**config.mk**
```make
export PLATFORM = asap7
export DESIGN_NAME = oam_dma
export DESIGN_NICKNAME = d
export VERILOG_FILES = /design/src/rtl/oam_dma.sv
export SDC_FILE = /design/constraint.sdc
export NUM_CORES = 1
export LEC_CHECK = 0
export BUFFER_PORTS_ARGS = -buffer_cell BUFx2_ASAP7_75t_R
export CAP_MARGIN = 20
export CORE_MARGIN = 1
export CORE_UTILIZATION = 35
export CORNER = BC
export DETAILED_ROUTE_END_ITERATION = 12
export GPL_TIMING_DRIVEN = 0
export SLEW_MARGIN = 20
export SYNTH_ARGS = -nofsm -noshare
export SYNTH_HDL_FRONTEND = slang
export SYNTH_SLANG_ARGS = --single-unit
```
**constraint.sdc**
```tcl
# times in ps, capacitances in fF
create_clock -name clock -period 290 [get_ports clock]
set_input_delay 43.5 -clock clock [delete_from_list [all_inputs] [get_ports clock]]
set_output_delay 43.5 -clock clock [all_outputs]
set_load 0.5 [all_outputs]
```
**src/rtl/oam_dma.sv**
```systemverilog
// rtl/oam_dma.sv - OAM DMA controller: copies one 256-byte CPU page into PPU object memory
module oam_dma #(
    parameter logic [15:0] TRIGGER_ADDR  = 16'h4014,
    parameter logic [15:0] OAM_DATA_ADDR = 16'h2004
) (
    input  logic        clock,
    input  logic        reset_n,
    input  logic [15:0] cpuAddr,
    input  logic [7:0]  cpuData,
    input  logic        cpuWrite,
    output logic        cpuHalt,
    output logic        busOwn,
    output logic [15:0] busAddr,
    output logic        busWrite,
    output logic [7:0]  busDataOut,
    input  logic [7:0]  busDataIn,
    output logic        done
);

    typedef enum logic [2:0] {
        S_IDLE,
        S_HALT,
        S_ALIGN,
        S_READ,
        S_WRITE
    } state_t;

    state_t      state;
    state_t      state_nx;
    logic        parity;
    logic [7:0]  page;
    logic [7:0]  index;
    logic [7:0]  data;
    logic        done_q;
    logic        trigger;

    assign trigger = cpuWrite && (cpuAddr == TRIGGER_ADDR);

    // parity free-runs so a transfer can line its first read up with the CPU's even cycle
    always_ff @(posedge clock) begin
        if (!reset_n) begin
            state  <= S_IDLE;
            parity <= 1'b0;
            page   <= 8'h00;
            index  <= 8'h00;
            data   <= 8'h00;
            done_q <= 1'b0;
        end else begin
            state  <= state_nx;
            parity <= ~parity;
            done_q <= (state == S_WRITE) && (index == 8'hFF);
            if (state == S_IDLE && trigger) begin
                page  <= cpuData;
                index <= 8'h00;
            end
            if (state == S_READ) begin
                data <= busDataIn;
            end
            if (state == S_WRITE) begin
                index <= index + 8'h01;
            end
        end
    end

    always_comb begin
        state_nx = state;
        case (state)
            S_IDLE:  if (trigger) state_nx = S_HALT;
            S_HALT:  state_nx = parity ? S_ALIGN : S_READ;
            S_ALIGN: state_nx = S_READ;
            S_READ:  state_nx = S_WRITE;
            S_WRITE: state_nx = (index == 8'hFF) ? S_IDLE : S_READ;
            default: state_nx = S_IDLE;
        endcase
    end

    always_comb begin
        cpuHalt    = 1'b0;
        busOwn     = 1'b0;
        busAddr    = 16'h0000;
        busWrite   = 1'b0;
        busDataOut = 8'h00;
        case (state)
            S_HALT, S_ALIGN: cpuHalt = 1'b1;
            S_READ: begin
                cpuHalt = 1'b1;
                busOwn  = 1'b1;
                busAddr = {page, index};
            end
            S_WRITE: begin
                cpuHalt    = 1'b1;
                busOwn     = 1'b1;
                busAddr    = OAM_DATA_ADDR;
                busWrite   = 1'b1;
                busDataOut = data;
            end
            default: ;
        endcase
    end

    assign done = done_q;

endmodule

```
==> flow_metrics.py, run 1 <==
metrics = {
    "run_status": {
        "status": "finished, final reports clean",
    },
    "critical_path": {
        "cpMostUsedCell": "BUFx2",
        "rr_worst_depth": 6,
        "cp-end-kind": "primary output",
        "setup.worst_path.start_class": "flip-flop",
        "crit_cells": 6,
        "crit_family": "buffers and inverters",
        "slowest_delay_ps": 51,
        "slowest_stage": "DFFHQNx1",
        "crit_required_ps": 247,
        "worstSetupPathType": "reg2out",
        "cp_data_arrival_time_ps": 228,
        "cp_cell_sequence": "NAND2x1 -> OR2x2 -> BUFx2 -> BUFx2 -> OAI21x1 -> BUFx2",
        "path_max_fanout": 10,
        "worst-path-buf-inv": 3,
    },
    "cts": {
        "cts_htree_levels": 2,
        "worstSkewPairLatency_ps": 36,
        "cts_sinks": 29,
        "numCtsBuffers": 5,
        "clk_root_buffer_cell": "BUFx2",
        "ctsLongestPathBuffers": 2,
        "path_clk_slew_ps": 22,
        "hold_buffers": 0,
        "tritoncts": "built",
    },
    "timing": {
        "drv_slew": 0,
        "hold_viol_final": 0,
        "rsz0062_at_grt": "no",
        "setup_viol": 0,
        "tightest_slew_ps": 67.0,
        "setup_tns_ps": 0,
        "skew_ps": 2.92,
        "post-route-period-util_pct": 93.6,
        "max_freq_mhz": 3680,
        "slew_headroom_pct": 79.0,
        "fin_ws_ps": 18.5,
        "period_needed_ps": 272,
    },
    "layout": {
        "post-route-util_pct": 48.3,
        "n_antenna_cell": 0,
        "mostFrequentLayoutCells": "BUFx2 (76), DFFHQNx1 (28), NOR2x1 (24), NAND2x1 (19), OA211x2 (16)",
        "layout-drive-gt1-share_pct": 48.3,
        "fin_nets": 266,
        "area_growth_pct": 33.4,
        "layout_commonest_cell": "BUFx2",
        "nFillCells": 327,
    },
    "run": {
        "maxCapViolations": 0,
    },
    "power_and_ir_drop": {
        "p_leak_uw": 0.0173,
        "p_switching_uw": 59.1,
        "clkPwrFrac_pct": 43.5,
        "ir_drop_mv": 2.56,
        "powerDensity_nw_per_um2": 10400,
        "pwr-share-seq_pct": 51.4,
        "comb_power_share_pct": 5.1,
        "p_sw_share_pct": 20.2,
        "internal_power_uw": 233,
    },
    "detailed_routing": {
        "ant_nets": 0,
        "m4_length_um": 29,
        "wl_m3_um": 179,
        "via_per_inst": 5.72,
        "drtPass1Iterations": 2,
        "routed_wl_um": 441,
        "m2_length_um": 190,
        "dr.first_iter.drc_count": 27,
        "vias": 1647,
        "routed.top_layer": "M5",
        "routedWlPerCell_um": 1.53,
        "drc": 0,
    },
    "synth": {
        "syn-cell-area_um2": 21.0,
        "ys_ff_latch": 29,
        "syn_inst": 163,
        "ys_warn_count": 1,
        "syn_area_per_cell_um2": 0.129,
        "synth_fp_nets": 198,
        "ys_seq_area_share_pct": 40.3,
        "yosys.cell_types.count": 24,
    },
    "floorplan": {
        "row_count": 28,
        "core_area_um2": 58.0,
        "dieArea_um2": 94.9,
        "io_pins": 63,
        "start_util_pct": 36.2,
        "die_y_um": 9.74,
        "die_w_um": 9.74,
    },
    "global_route": {
        "first_global_vias": 1647,
        "grt_overflow": 0,
        "grt_max_degree": 11,
        "grt_pass1_wl_um": 729,
        "track_usage_pct": 5.92,
    },
    "placement": {
        "dp_hpwl_um": 343,
        "pre_cts_ws_ps": 45.7,
        "place_congestion": 0.496,
        "port_buffers": 62,
    },
    "min_path": {
        "min_path_type": "in2reg",
        "hold_path_depth": 2,
    },
}
flip-flops by register name (all words and copies together), names as in the netlist:
signal	count
data	8
index	8
page	8
state	3
done	1
parity	1
layer usage:
| layer | vias up | global-route usage, % |
|---|---|---|
| M1 | 691 | - |
| M2 | 828 | 13.5 |
| M3 | 86 | 9.39 |
| M4 | 42 | 2.66 |
| M5 | 0 | 3.91 |
| M6 | 0 | 0 |
| M7 | - | 0 |
kinds of logic (layout without fill, tap and decap cells):
family,count (synthesis),count (layout),synth area share (%)
xor+xnor,4,4,3.06
compound gates,29,29,15.2
buf+inv,24,93,7.37
simple gates,77,77,34.1
flops,29,29,40.3
power groups by stage:
stage	registers (uW)	clock network [uW]	logic, uW
after global routing	150	134	15.7
after CTS	150	129	15.1
after detailed placement	156	0	15.1
after floorplan	156	0	3.97
final	150	127	15.0
after global placement	156	0	15.1
layout make-up:
class                           count  area [um2]  area share (%)
Timing Repair Buffer               62        4.52            16.2
Clock buffer                        8       0.904            3.23
Sequential cell                    29        8.47            30.3
Inverter                           11       0.481            1.72
Tap cell                           56        1.63            5.84
Buffer                             12       0.991            3.54
Multi-Input combinational cell    110        11.0            39.2
cells in the mapped netlist:
cell | number | area, um2
OA211x2 | 16 | 1.87
OR4x2 | 1 | 0.117
AND4x1 | 4 | 0.408
AND4x2 | 1 | 0.117
AND3x1 | 7 | 0.612
OR5x1 | 1 | 0.117
XNOR2x2 | 1 | 0.160
NAND3x1 | 1 | 0.160
OAI21x1 | 5 | 0.583
OR2x2 | 1 | 0.0875
OA21x2 | 3 | 0.306
BUFx3 | 3 | 0.262
DFFHQNx1 | 29 | 8.46
BUFx6f | 1 | 0.146
AND2x2 | 3 | 0.262
NAND2x1 | 19 | 1.66
NOR3x1 | 1 | 0.160
XOR2x2 | 3 | 0.481
INVx1 | 11 | 0.481
AO21x1 | 5 | 0.437
NOR2x1 | 24 | 2.10
OR4x1 | 8 | 0.816
BUFx2 | 9 | 0.656
OR3x1 | 6 | 0.525
what timing repair did:
item,CTS,global route
setup endpoints to repair,0,10
setup buffers,0,0
gates resized for setup,0,1
path summary, 6_finish.rpt:
kind,from,endpoint,slack [ps]
worst min-delay path,cpuData[2],page[2]$_SDFFE_PN0P_,24
worst min register to register,parity$_SDFF_PN0_,parity$_SDFF_PN0_,40
worst max-delay path,state[0]$_SDFFE_PN0P_,busAddr[13],18
worst max register to register,state[2]$_SDFFE_PN0P_,data[5]$_SDFFE_PN0P_,95
stage by stage:
step	cell area [um2]	cells	total power [uW]	hold WS (ps)
after global routing	28.0	288	300	22.2
final	28.0	288	292	24.3
after global placement	27.1	281	171	40.0
after CTS	28.0	289	294	23.7
after detailed placement	27.1	281	171	40.1
after floorplan	21.0	163	160	38.6
No activity file was read; power rests on OpenSTA's default activity.
==> inputs of run 2 (changes only) <==
--- a/config.mk
+++ b/config.mk
@@ -12,6 +12,7 @@
 export CORNER = BC
 export DETAILED_ROUTE_END_ITERATION = 12
 export GPL_TIMING_DRIVEN = 0
+export REMOVE_ABC_BUFFERS = 1
 export SLEW_MARGIN = 20
 export SYNTH_ARGS = -nofsm -noshare
 export SYNTH_HDL_FRONTEND = slang
==> run 2 against run 1 <==
- first-iteration DRC count up 150%
- setup slack improved by 6.0 ps
- core utilization decreased by 1.7 points
- design area decreased by 3.5%
- largest power group unchanged
- via count shrank 2.1%
- maximum frequency rose by 2.3%
- routed wire length down 7.3%
- sequential power barely moved
- cell count shrank 3.8%
- worst hold slack gained 1.7 ps
==> flow_metrics.py, run 2 (synthesized netlist as in run 1, its figures left out) <==
metrics = {
    "run_status": {
        "status": "finished, final reports clean",
    },
    "layout": {
        "n_antenna_cell": 0,
        "layout-drive-gt1-share_pct": 45.2,
        "reg.largest.list": "data: 8 flops, index: 8 flops, page: 8 flops",
        "final-seq-area_um2": 8.46,
        "post-route-util_pct": 46.6,
        "area_growth_pct": 28.7,
        "fin_nets": 256,
        "multi_input_area_um2": 11.0,
        "layout_commonest_cell": "BUFx2",
        "mostFrequentLayoutCells": "BUFx2 (68), DFFHQNx1 (29), NOR2x1 (24), NAND2x1 (19), OA211x2 (16)",
        "nFillCells": 327,
    },
    "global_route": {
        "grt_overflow": 0,
        "track_usage_pct": 5.40,
        "grt_pass1_wl_um": 666,
        "grt_max_degree": 31,
        "first_global_vias": 1592,
    },
    "timing": {
        "post-route-period-util_pct": 91.6,
        "hold_viol_final": 0,
        "setup_tns_ps": 0,
        "max_freq_mhz": 3770,
        "tightest_slew_ps": 90.5,
        "rsz0062_at_grt": "no",
        "setup_viol": 0,
        "skew_ps": 2.10,
        "drv_slew": 0,
        "period_needed_ps": 265,
        "slew_headroom_pct": 71.7,
    },
    "critical_path": {
        "cp_data_arrival_time_ps": 222,
        "slowest_delay_ps": 55,
        "cp-end-kind": "primary output",
        "crit_required_ps": 247,
        "cp_cell_sequence": "INVx1 -> OR3x1 -> BUFx12 -> NAND2x1 -> BUFx2",
        "path_max_fanout": 17,
        "setup.worst_path.start_class": "flip-flop",
        "worstSetupPathType": "reg2out",
        "slowest_stage": "DFFHQNx1",
    },
    "power_and_ir_drop": {
        "p_sw_share_pct": 22.0,
        "powerDensity_nw_per_um2": 9240,
        "pwr-share-seq_pct": 60.2,
        "clkPwrFrac_pct": 34.1,
        "ir_drop_mv": 1.86,
        "comb_power_share_pct": 5.6,
        "p_switching_uw": 55.0,
        "internal_power_uw": 195,
        "p_leak_uw": 0.0164,
    },
    "cts": {
        "ctsResizeCount": 0,
        "clk_root_buffer_cell": "BUFx2",
        "tritoncts": "built",
        "cts_setup_buffers": 0,
        "numCtsBuffers": 5,
        "cts_htree_levels": 2,
        "path_clk_slew_ps": 19,
        "worstSkewPairLatency_ps": 35,
        "hold_buffers": 0,
        "ctsLongestPathBuffers": 2,
        "cts_sinks": 29,
    },
    "min_path": {
        "min_path_type": "in2reg",
    },
    "floorplan": {
        "die_w_um": 9.74,
        "row_count": 28,
        "die_y_um": 9.74,
        "core_area_um2": 58.0,
        "start_util_pct": 36.2,
        "io_pins": 63,
        "dieArea_um2": 94.9,
    },
    "detailed_routing": {
        "drc": 0,
        "routedWlPerCell_um": 1.48,
        "via_per_inst": 5.82,
        "vias": 1613,
        "dr.first_iter.drc_count": 67,
        "drtPass1Iterations": 3,
        "routed_wl_um": 409,
        "ant_nets": 0,
    },
    "placement": {
        "dp_hpwl_um": 306,
        "place_congestion": 0.528,
        "port_buffers": 62,
    },
    "run": {
        "maxCapViolations": 0,
    },
}
==> run 2: cell types whose count changed in the layout (fill, tap and decap cells not counted), sizes merged <==
cell,delta
BUF,-11
==> run 2: layout make-up <==
cell class              count  share of cell area, %
repair buffers             64                   18.1
inverters                  11                   1.78
flip-flops and latches     29                   31.3
multi-input cells         110                   40.7
well taps                  56                   6.05
clock buffers               7                   2.05
==> run 2: power by group through the flow <==
stage / clock [uW] / sequential [uW] / combinational, uW
after floorplan: 0 / 156 / 1.60
after global placement: 0 / 156 / 14.1
after detailed placement: 0 / 156 / 14.1
after CTS: 86.8 / 150 / 14.1
after global routing: 90.8 / 150 / 14.7
final: 85.2 / 150 / 14.1
==> run 2: worst paths after layout <==
check                        startpoint                     to  slack, ps  depth (start not counted)
hold / removal               cpuData[3]   page[3]$_SDFFE_PN0P_         26                          2
setup / recovery  state[2]$_SDFFE_PN0P_                 busOwn         25                          5
setup reg to reg  state[1]$_SDFFE_PN0P_  index[6]$_SDFFE_PN0P_         82                          5
hold reg to reg       parity$_SDFF_PN0_      parity$_SDFF_PN0_         41                          1
==> run 2: stage by stage <==
step / cells / setup WS (ps) / hold slack (ps) / total power [uW] / area (um2)
floorplan: 150 / 64.2 / 38.6 / 158 / 19.9
global placement: 268 / 23.1 / 39.6 / 170 / 26.1
detailed placement: 270 / 58.6 / 40.7 / 170 / 26.4
CTS: 277 / 22.6 / 24.8 / 251 / 27.0
global route: 277 / 12.8 / 22.9 / 256 / 27.0
finish: 277 / 24.5 / 26.1 / 250 / 27.0
==> run 2: routing by layer <==
layer / vias to the layer above / wire length [um] / share of wire, % / global-route usage (%)
M2: 827 / 173 / 42 / 11.7
M5: 0 / 18 / 4.4 / 2.29
M4: 32 / 43 / 11 / 3.37
M6: 0 / 0 / 0 / 0
M3: 84 / 174 / 43 / 9.29
M7: - / 0 / 0 / 0
M1: 670 / - / - / -
==> run 2: worst max-delay path, delay by kind of cell, from the launching register on <==
family,cells,cell delay [ps]
buffers and inverters,3,66
and+or+nand+nor,2,61
DFF,1,55
==> inputs of run 3 (changes only) <==
--- a/config.mk
+++ b/config.mk
@@ -5,7 +5,7 @@
 export SDC_FILE = /design/constraint.sdc
 export NUM_CORES = 1
 export LEC_CHECK = 0
-export BUFFER_PORTS_ARGS = -buffer_cell BUFx2_ASAP7_75t_R
+export BUFFER_PORTS_ARGS = -buffer_cell BUFx4_ASAP7_75t_R
 export CAP_MARGIN = 20
 export CORE_MARGIN = 1
 export CORE_UTILIZATION = 35
==> constraint.sdc (replaced) <==
# times in ps, capacitances in fF
create_clock -name clock -period 290 [get_ports clock]
set_input_delay 58 -clock clock [delete_from_list [all_inputs] [get_ports clock]]
set_output_delay 58 -clock clock [all_outputs]
set_load 0.5 [all_outputs]
==> run 3 against run 2 <==
- cell count is the same
- total power grew 2.7%
- combinational power grew 45%
- critical path depth grew 1
- flip-flop and latch count is the same
- core utilization grew 3.2 points
- via count grew 2.4%
- largest cell class unchanged
- largest power group unchanged
==> flow_metrics.py, run 3 (synthesized netlist as in run 1, its figures left out) <==
metrics = {
    "layout": {
        "mostFrequentLayoutCells": "BUFx4 (62), DFFHQNx1 (28), NOR2x1 (24), NAND2x1 (19), OA211x2 (16)",
        "reg.largest.list": "data: 8 flops, index: 8 flops, page: 8 flops",
        "layout_commonest_cell": "BUFx4",
        "n_antenna_cell": 0,
        "fin_nets": 256,
        "nFillCells": 304,
        "multi_input_area_um2": 11.0,
        "final-seq-area_um2": 8.47,
        "layout-drive-gt1-share_pct": 46.2,
        "area_growth_pct": 37.5,
    },
    "power_and_ir_drop": {
        "p_sw_share_pct": 21.7,
        "clkPwrFrac_pct": 33.4,
        "internal_power_uw": 201,
        "comb_power_share_pct": 8.0,
        "ir_drop_mv": 1.62,
        "powerDensity_nw_per_um2": 8880,
        "p_switching_uw": 55.5,
        "p_leak_uw": 0.0187,
        "pwr-share-seq_pct": 58.6,
    },
    "global_route": {
        "grt_max_degree": 31,
        "grt_pass1_wl_um": 719,
        "grt_overflow": 0,
        "track_usage_pct": 5.81,
        "first_global_vias": 1658,
    },
    "floorplan": {
        "row_count": 28,
        "io_pins": 63,
        "dieArea_um2": 94.9,
        "start_util_pct": 36.2,
        "core_area_um2": 58.0,
        "die_w_um": 9.74,
        "die_y_um": 9.74,
    },
    "timing": {
        "hold_viol_final": 0,
        "drv_slew": 0,
        "slew_headroom_pct": 73.1,
        "rsz0062_at_grt": "no",
        "post-route-period-util_pct": 97.6,
        "skew_ps": 2.40,
        "whs_ps": 40.5,
        "setup_viol": 0,
        "setup_tns_ps": 0,
        "tightest_slew_ps": 86.2,
        "period_needed_ps": 283,
        "max_freq_mhz": 3530,
    },
    "cts": {
        "ctsLongestPathBuffers": 2,
        "cts_sinks": 29,
        "cts_htree_levels": 2,
        "path_clk_slew_ps": 19,
        "clk_root_buffer_cell": "BUFx2",
        "worstSkewPairLatency_ps": 35,
        "numCtsBuffers": 5,
        "hold_buffers": 0,
        "tritoncts": "built",
    },
    "critical_path": {
        "r2r-end": "index[6]$_SDFFE_PN0P_",
        "worstSetupPathType": "reg2out",
        "timing.rr.start": "state[1]$_SDFFE_PN0P_",
        "cp-startpoint": "state[2]$_SDFFE_PN0P_",
        "cp_data_arrival_time_ps": 225,
        "cp-end-kind": "primary output",
        "timing.critical_path.to": "busAddr[13]",
        "rr_worst_depth": 5,
        "r2r_setup_slack_ps": 80,
        "setup.worst_path.start_class": "flip-flop",
        "path_max_fanout": 16,
        "crit_required_ps": 232,
    },
    "detailed_routing": {
        "drtPass1Iterations": 2,
        "ant_nets": 0,
        "routed_wl_um": 448,
        "via_per_inst": 5.96,
        "routedWlPerCell_um": 1.62,
        "m4_length_um": 40,
        "drc": 0,
        "wl_m3_um": 216,
        "vias": 1652,
        "m2_length_um": 169,
        "dr.first_iter.drc_count": 52,
    },
    "run": {
        "maxCapViolations": 0,
    },
    "run_status": {
        "status": "finished, final reports clean",
    },
    "placement": {
        "port_buffers": 62,
        "dp_hpwl_um": 341,
        "place_congestion": 0.542,
    },
    "min_path": {
        "min_path_type": "reg2reg",
    },
}
[run 3: metal layers]
metal | global-route usage, % | up-vias | part of all wire [%]
M7 | 0 | - | 0
M6 | 0 | 0 | 0
M5 | 2.37 | 0 | 4.9
M4 | 3.04 | 30 | 8.9
M3 | 11.6 | 96 | 48
M2 | 11.4 | 856 | 38
M1 | - | 670 | -
[run 3: metrics by stage]
step	total power [uW]	cells	worst slack [ps]	utilization, %	area, um2
after global routing	262	277	1.12	49.7	28.8
after global placement	176	268	8.38	48.1	27.9
after CTS	258	277	5.91	49.7	28.8
after floorplan	158	150	49.7	-	19.9
final	256	277	7.06	49.7	28.8
after detailed placement	177	270	37.2	48.7	28.3
[run 3: final cells by class]
| class | instances | area share, % |
|---|---|---|
| Sequential cell | 29 | 29.4 |
| Multi-Input combinational cell | 110 | 38.1 |
| Timing Repair Buffer | 64 | 23.3 |
| Clock buffer | 7 | 1.92 |
| Tap cell | 56 | 5.66 |
| Inverter | 11 | 1.67 |
[run 3: power groups by stage]
stage / Sequential (uW) / Combinational, uW / Clock [uW]
floorplan: 156 / 1.60 / 0
global placement: 156 / 20.2 / 0
detailed placement: 156 / 20.4 / 0
CTS: 150 / 20.5 / 87.0
global route: 150 / 21.0 / 91.3
finish: 150 / 20.4 / 85.6
[run 3: worst max-delay path: stages, from the launching register on]
cell and delay, ps:
DFFHQNx2 52, INVx1 12, OR3x2 39, BUFx6f 23, BUFx12 22, OAI21x1 12, BUFx4 20
[run 3: worst min-delay path by stage]
stage | from | to | slack [ps] | cells after the start
2_1_floorplan | parity$_SDFF_PN0_ | parity$_SDFF_PN0_ | 39 | 1
3_3_place_gp | parity$_SDFF_PN0_ | parity$_SDFF_PN0_ | 40 | 1
3_5_place_dp | parity$_SDFF_PN0_ | parity$_SDFF_PN0_ | 40 | 1
4_1_cts | parity$_SDFF_PN0_ | parity$_SDFF_PN0_ | 41 | 1
5_1_grt | parity$_SDFF_PN0_ | parity$_SDFF_PN0_ | 41 | 1
6_report | parity$_SDFF_PN0_ | parity$_SDFF_PN0_ | 41 | 1
[run 3: timing repair]
| item | CTS | global route |
|---|---|---|
| cloned | 0 | 0 |
| setup buffers | 0 | 0 |
| setup endpoints to repair | 7 | 6 |
| gates resized for setup | 1 | 1 |
